## src/rtl/sparse_expand_engine.sv

```systemverilog
// Sparse expand engine: scatters compacted PE lanes back to dense positions by keep-mask.
// Optional build macro SPARSE_EXPAND_STATS_EN adds saturating block / zero-fill counters.
module sparse_expand_engine #(
    parameter int unsigned DATA_WIDTH = 8,
    parameter int unsigned DENSE_N    = 8,
    parameter int unsigned LANES      = 4,
    parameter int unsigned FIFO_DEPTH = 4
) (
    input  logic                          clk,
    input  logic                          reset_n,
    input  logic                          expand_enable,
    input  logic [LANES*DATA_WIDTH-1:0]   in_data,
    input  logic [DENSE_N-1:0]            in_mask,
    input  logic                          in_valid,
    output logic                          in_ready,
    output logic [DENSE_N*DATA_WIDTH-1:0] out_data,
    output logic                          out_valid,
    input  logic                          out_ready,
    output logic                          overflow_err,
    output logic [31:0]                   stat_blocks,
    output logic [31:0]                   stat_zeros
);
    localparam int unsigned PW   = $clog2(DENSE_N + 1);
    localparam int unsigned LW   = (LANES > 1) ? $clog2(LANES) : 1;
    localparam int unsigned PTRW = (FIFO_DEPTH > 1) ? $clog2(FIFO_DEPTH) : 1;
    localparam int unsigned CW   = $clog2(FIFO_DEPTH + 1);
    localparam int unsigned CW1  = CW + 1;
    localparam int unsigned BW   = DENSE_N * DATA_WIDTH;
    localparam logic [PW-1:0] LANES_P = PW'(LANES);

    typedef logic [DATA_WIDTH-1:0] elem_t;

    logic accept;
    logic pop;

    logic                         s1_v_q;
    elem_t [LANES-1:0]            s1_data_q;
    logic [DENSE_N-1:0]           s1_mask_q;
    logic [DENSE_N-1:0][PW-1:0]   s1_prefix_q;
    logic [DENSE_N-1:0]           eff_mask;
    logic [DENSE_N-1:0][PW-1:0]   prefix_d;

    logic                         s2_v_q;
    logic [BW-1:0]                s2_data_q;
    logic [BW-1:0]                dense_d;
    logic [PW-1:0]                popcnt;
    logic                         ovf;

    logic [BW-1:0]                mem_q [FIFO_DEPTH];
    logic [PTRW-1:0]              wr_ptr_q;
    logic [PTRW-1:0]              rd_ptr_q;
    logic [CW-1:0]                count_q;
    logic [CW1-1:0]               credit_used;
    logic                         overflow_q;

    // Every block already inside the pipe holds a FIFO slot, so pushes can never hit a full FIFO.
    assign credit_used = {1'b0, count_q} + CW1'(s1_v_q) + CW1'(s2_v_q);
    assign in_ready    = reset_n && (credit_used < CW1'(FIFO_DEPTH));
    assign accept      = in_valid && in_ready;
    assign out_valid   = (count_q != '0);
    assign pop         = out_valid && out_ready;
    assign out_data    = out_valid ? mem_q[rd_ptr_q] : '0;
    assign overflow_err = overflow_q;

    always_comb begin
        logic [PW-1:0] acc;
        acc = '0;
        for (int i = 0; i < int'(DENSE_N); i++) begin
            eff_mask[i] = expand_enable ? in_mask[i] : (i < int'(LANES));
            prefix_d[i] = acc;
            acc         = acc + PW'(eff_mask[i]);
        end
    end

    always_comb begin
        popcnt = s1_prefix_q[DENSE_N-1] + PW'(s1_mask_q[DENSE_N-1]);
        ovf    = popcnt > LANES_P;
        for (int i = 0; i < int'(DENSE_N); i++) begin
            // Set bits past the LANES-th have no source lane and are zero-filled.
            if (s1_mask_q[i] && (s1_prefix_q[i] < LANES_P)) begin
                dense_d[i*DATA_WIDTH +: DATA_WIDTH] = s1_data_q[s1_prefix_q[i][LW-1:0]];
            end else begin
                dense_d[i*DATA_WIDTH +: DATA_WIDTH] = '0;
            end
        end
    end

    always_ff @(posedge clk or negedge reset_n) begin
        if (!reset_n) begin
            s1_v_q      <= 1'b0;
            s1_data_q   <= '0;
            s1_mask_q   <= '0;
            s1_prefix_q <= '0;
            s2_v_q      <= 1'b0;
            s2_data_q   <= '0;
            overflow_q  <= 1'b0;
        end else begin
            s1_v_q <= accept;
            if (accept) begin
                s1_data_q   <= in_data;
                s1_mask_q   <= eff_mask;
                s1_prefix_q <= prefix_d;
            end
            s2_v_q <= s1_v_q;
            if (s1_v_q) begin
                s2_data_q <= dense_d;
                if (ovf) begin
                    overflow_q <= 1'b1;
                end
            end
        end
    end

    function automatic logic [PTRW-1:0] ptr_inc(input logic [PTRW-1:0] p);
        return (p == PTRW'(FIFO_DEPTH - 1)) ? '0 : p + PTRW'(1);
    endfunction

    always_ff @(posedge clk or negedge reset_n) begin
        if (!reset_n) begin
            wr_ptr_q <= '0;
            rd_ptr_q <= '0;
            count_q  <= '0;
        end else begin
            if (s2_v_q) begin
                wr_ptr_q <= ptr_inc(wr_ptr_q);
            end
            if (pop) begin
                rd_ptr_q <= ptr_inc(rd_ptr_q);
            end
            count_q <= count_q + CW'(s2_v_q) - CW'(pop);
        end
    end

    always_ff @(posedge clk) begin
        if (s2_v_q) begin
            mem_q[wr_ptr_q] <= s2_data_q;
        end
    end

`ifdef SPARSE_EXPAND_STATS_EN
    logic [31:0]   stat_blocks_q;
    logic [31:0]   stat_zeros_q;
    logic [PW-1:0] kept;
    logic [32:0]   zeros_sum;

    assign kept      = ovf ? LANES_P : popcnt;
    assign zeros_sum = {1'b0, stat_zeros_q} + 33'(PW'(DENSE_N) - kept);

    always_ff @(posedge clk or negedge reset_n) begin
        if (!reset_n) begin
            stat_blocks_q <= '0;
            stat_zeros_q  <= '0;
        end else begin
            if (pop && (stat_blocks_q != 32'hFFFF_FFFF)) begin
                stat_blocks_q <= stat_blocks_q + 32'd1;
            end
            if (s1_v_q) begin
                stat_zeros_q <= zeros_sum[32] ? 32'hFFFF_FFFF : zeros_sum[31:0];
            end
        end
    end

    assign stat_blocks = stat_blocks_q;
    assign stat_zeros  = stat_zeros_q;
`else
    assign stat_blocks = '0;
    assign stat_zeros  = '0;
`endif

endmodule

```

## config.mk

```make
export PLATFORM = ihp-sg13g2
export DESIGN_NAME = sparse_expand_engine
export DESIGN_NICKNAME = d
export VERILOG_FILES = /design/src/rtl/sparse_expand_engine.sv
export SDC_FILE = /design/constraint.sdc
export NUM_CORES = 1
export LEC_CHECK = 0
export ABC_AREA = 0
export CAP_MARGIN = 20
export CORE_MARGIN = 25
export CORE_UTILIZATION = 49
export DETAILED_ROUTE_END_ITERATION = 10
export DONT_BUFFER_PORTS = 1
export PLACE_DENSITY = 0.67
export SLEW_MARGIN = 5
export SYNTH_ARGS = -nofsm -noshare
export SYNTH_HDL_FRONTEND = slang
export SYNTH_SLANG_ARGS = --single-unit
```

## constraint.sdc

```tcl
create_clock -name clk -period 3.6 [get_ports clk]
set_clock_uncertainty 0.05 [all_clocks]
set_input_delay 0.18 -clock clk [delete_from_list [all_inputs] [get_ports clk]]
set_output_delay 0.18 -clock clk [all_outputs]
set_load 0.05 [all_outputs]
```

==> results_dict.tcl <==
set metrics [dict create \
    insertion_delay_ps 350 \
    critical-path-top-delay-family "buffers and inverters" \
    antenna_cells 0 \
    via_per_inst 6.18 \
    cpMostUsedCell "buf_1" \
    area_growth_pct 15.2 \
    r2r_slack_ps 1460 \
    grt.total_usage_pct 8.40 \
    drt_pass1_iterations 4 \
    ys_ff_latch 386 \
    ant_nets 0 \
    status "finished, violations left" \
    final_max_slew_viol_count 0 \
    p_int_uw 12100 \
    pwr_density_cell_mw_per_mm2 410 \
    slowest_delay_ps 430 \
    post-route-drc-count 0 \
    cts_buffers 58 \
    critPathRequiredTime_ps 3370 \
    worstPathCellList "buf_1, buf_1, mux4_1, and2_1" \
    crit_fanout 8 \
    grt_pass1_wl_um 95300 \
    antenna_found_initial 0 \
    synth_top_cell_area_share_pct 56.1 \
    num_rows 69 \
    max_clock_freq_ghz 0.428 \
    crit_slowest_cell "buf_1" \
    place_inst 1789 \
    ys_types 34 \
    taps 0 \
    synth_most_common_cell "dfrbpq_1" \
    cts-root-buf "buf_8" \
    synth_area_leaders "dfrbpq_1 (56%), mux4_1 (13%), mux2_1 (9.6%)" \
    synth_area_mm2 0.0337 \
    leakage_uw 2.09 \
    htree_levels 3 \
    rsz0062_at_grt "no" \
    fin_cells 1901 \
    endpoint_kind "primary output" \
    fin_crit_sh_pct 64.9 \
    cts_tree "built" \
    core_area_mm2 0.0682 \
    crit_path_start_kind "flip-flop" \
    cts_resized 0 \
    routed_wirelength_um 63500 \
    violations "negative hold slack" \
    finalHoldViolCount 92 \
    cts_setup_buffers 0 \
    cts_sinks 386 \
    via_count 11800 \
    detail_route.wl_per_cell_um 33.4 \
    clock_power_share_pct 23.4 \
    clkTransAtPathRegs_ps 30 \
    fillers 3423 \
    grt_pass1_vias 12800 \
    synthFlopType "dfrbpq_1" \
    die_w_um 312 \
    yosysTopAreaCell "dfrbpq_1" \
    ir_worst_vdd_uv 6420 \
    pin_count 176 \
    overflow 0 \
    power.total_uw 15900 \
    grt_max_degree 133 \
    netlist_instances 1554 \
    pwr-share-seq_pct 52.0 \
    path_buf_inv 2 \
    drive_gt1_share_pct 3.73 \
    hold_slack_ps -69.2 \
    port_buffers 0 \
    p_comb_share_pct 24.7 \
    hold_path_class "primary input to async pin" \
    maxSlewHeadroom_pct 74.4 \
    fin_area_mm2 0.0388 \
    ys_warn_count 1 \
    max-cap-violations 0 \
    die-height_um 312 \
    drv_fanout 0 \
    hpwl_um 48200 \
    die-area_mm2 0.0976 \
    dpl_cell_area_mm2 0.0353 \
    yosysSeqAreaShare_pct 56.1 \
    timing.rr.start "s1_v_q$_DFF_PN0_" \
    crit_type "flip-flop to primary output" \
    p_switching_uw 3810 \
    fin_nets 1940 \
    post-route-min-period_ps 2340 \
    gp_congestion 0.527 \
    crit_start "rd_ptr_q[0]$_DFFE_PN0P_" \
    final-setup-viol-count 0 \
    ctsLongestPathBuffers 3 \
    cp.arrival_ps 2110 \
    start_util_pct 49.4 \
    syn_area_per_cell_um2 21.7 \
    setup_tns_ps 0 \
    synth_common_cells "dfrbpq_1 (386), o21ai_1 (197), buf_1 (194)" \
    worst_pin_slew_ps 643 \
    sw_frac_of_total_pct 23.9 \
    drtIter0Drc 588 \
]
[through the flow]
step                util (%)  worst slack [ps]
floorplan                  -              2110
global placement        51.8              1380
detailed placement      51.8              1350
CTS                     56.9              1170
global route            56.9              1110
finish                  56.9              1260
[power by group through the flow]
| stage | combinational [uW] | sequential [uW] | clock [uW] |
|---|---|---|---|
| final | 3920 | 8260 | 3720 |
| after global placement | 3850 | 8280 | 0 |
| after global routing | 4220 | 8380 | 3890 |
| after floorplan | 3460 | 7930 | 0 |
| after CTS | 3950 | 8270 | 3740 |
| after detailed placement | 3890 | 8320 | 0 |
[state kept, by name, summed over array words and instances, names as in the netlist]
register	flops
mem_q	256
rd_ptr_q	2
count_q	3
s1_mask_q	8
s1_data_q	32
s1_prefix_q	16
overflow_err	1
s2_data_q	64
s1_v_q	1
wr_ptr_q	2
s2_v_q	1
[worst paths after layout]
kind / to / depth (start not counted)
worst min register to register: mem_q[3][51]$_DFFE_PP_ / 2
worst min-delay path: s2_data_q[20]$_DFFE_PN0P_ / 0
min in group clk: s1_prefix_q[20]$_DFFE_PN0P_ / 4
worst max-delay path: out_data[2] / 4
worst max register to register: s1_mask_q[5]$_DFFE_PN0P_ / 10
max in group asynchronous: overflow_err$_DFFE_PN0P_ / 0
[cell families after synthesis]
family | share of synthesized area, %
AOI/OAI and AO/OA | 6.34
muxes | 22.2
and+or+nand+nor | 8.29
xor gates and xnor gates | 0.473
DFF | 56.1
other | 0.0430
buffers and inverters | 6.57
[final cells by class]
| type | count | area [um^2] | share of cell area [%] |
|---|---|---|---|
| tie cells | 320 | 2320 | 5.98 |
| flip-flops and latches | 386 | 18900 | 48.7 |
| multi-input cells | 859 | 12600 | 32.4 |
| clock buffers | 66 | 2800 | 7.20 |
| inverters | 78 | 426 | 1.10 |
| repair buffers | 192 | 1800 | 4.62 |
[timing repair]
action	in CTS	in global routing
endpoints found under the setup margin	0	0
hold endpoints to repair	53	0
hold buffers	44	0
[routing by layer]
layer / global-route usage, % / vias to the layer above / wire length (um)
Metal1: - / 6125 / -
Metal4: 0.0740 / 4 / 924
Metal2: 20.0 / 5485 / 32900
Metal3: 14.1 / 140 / 29600
Metal5: 0 / - / 9
[placed cells by master (no fill, tap or decap)]
master	count
dfrbpq_1	386
tiehi	256
o21ai_1	197
mux2_1	178
buf_1	146
nand2_1	128
mux4_1	112
inv_1	77
and2_1	73
tielo	64
buf_16	57
nand2b_1	45
dlygate4sd3_1	44
nand3_1	38
a21oi_1	22
nor2_1	9
buf_8	9
nor3_1	7
xnor2_1	7
nand3b_1	7
a21o_1	7
nand4_1	5
xor2_1	4
or2_1	4
or3_1	3
a22oi_1	3
nor2b_1	2
nor4_1	2
a221oi_1	2
buf_2	2
nor3_2	1
inv_2	1
and3_1	1
nor4_2	1
and4_1	1
Note: power is estimated with default switching activity, not from simulation.
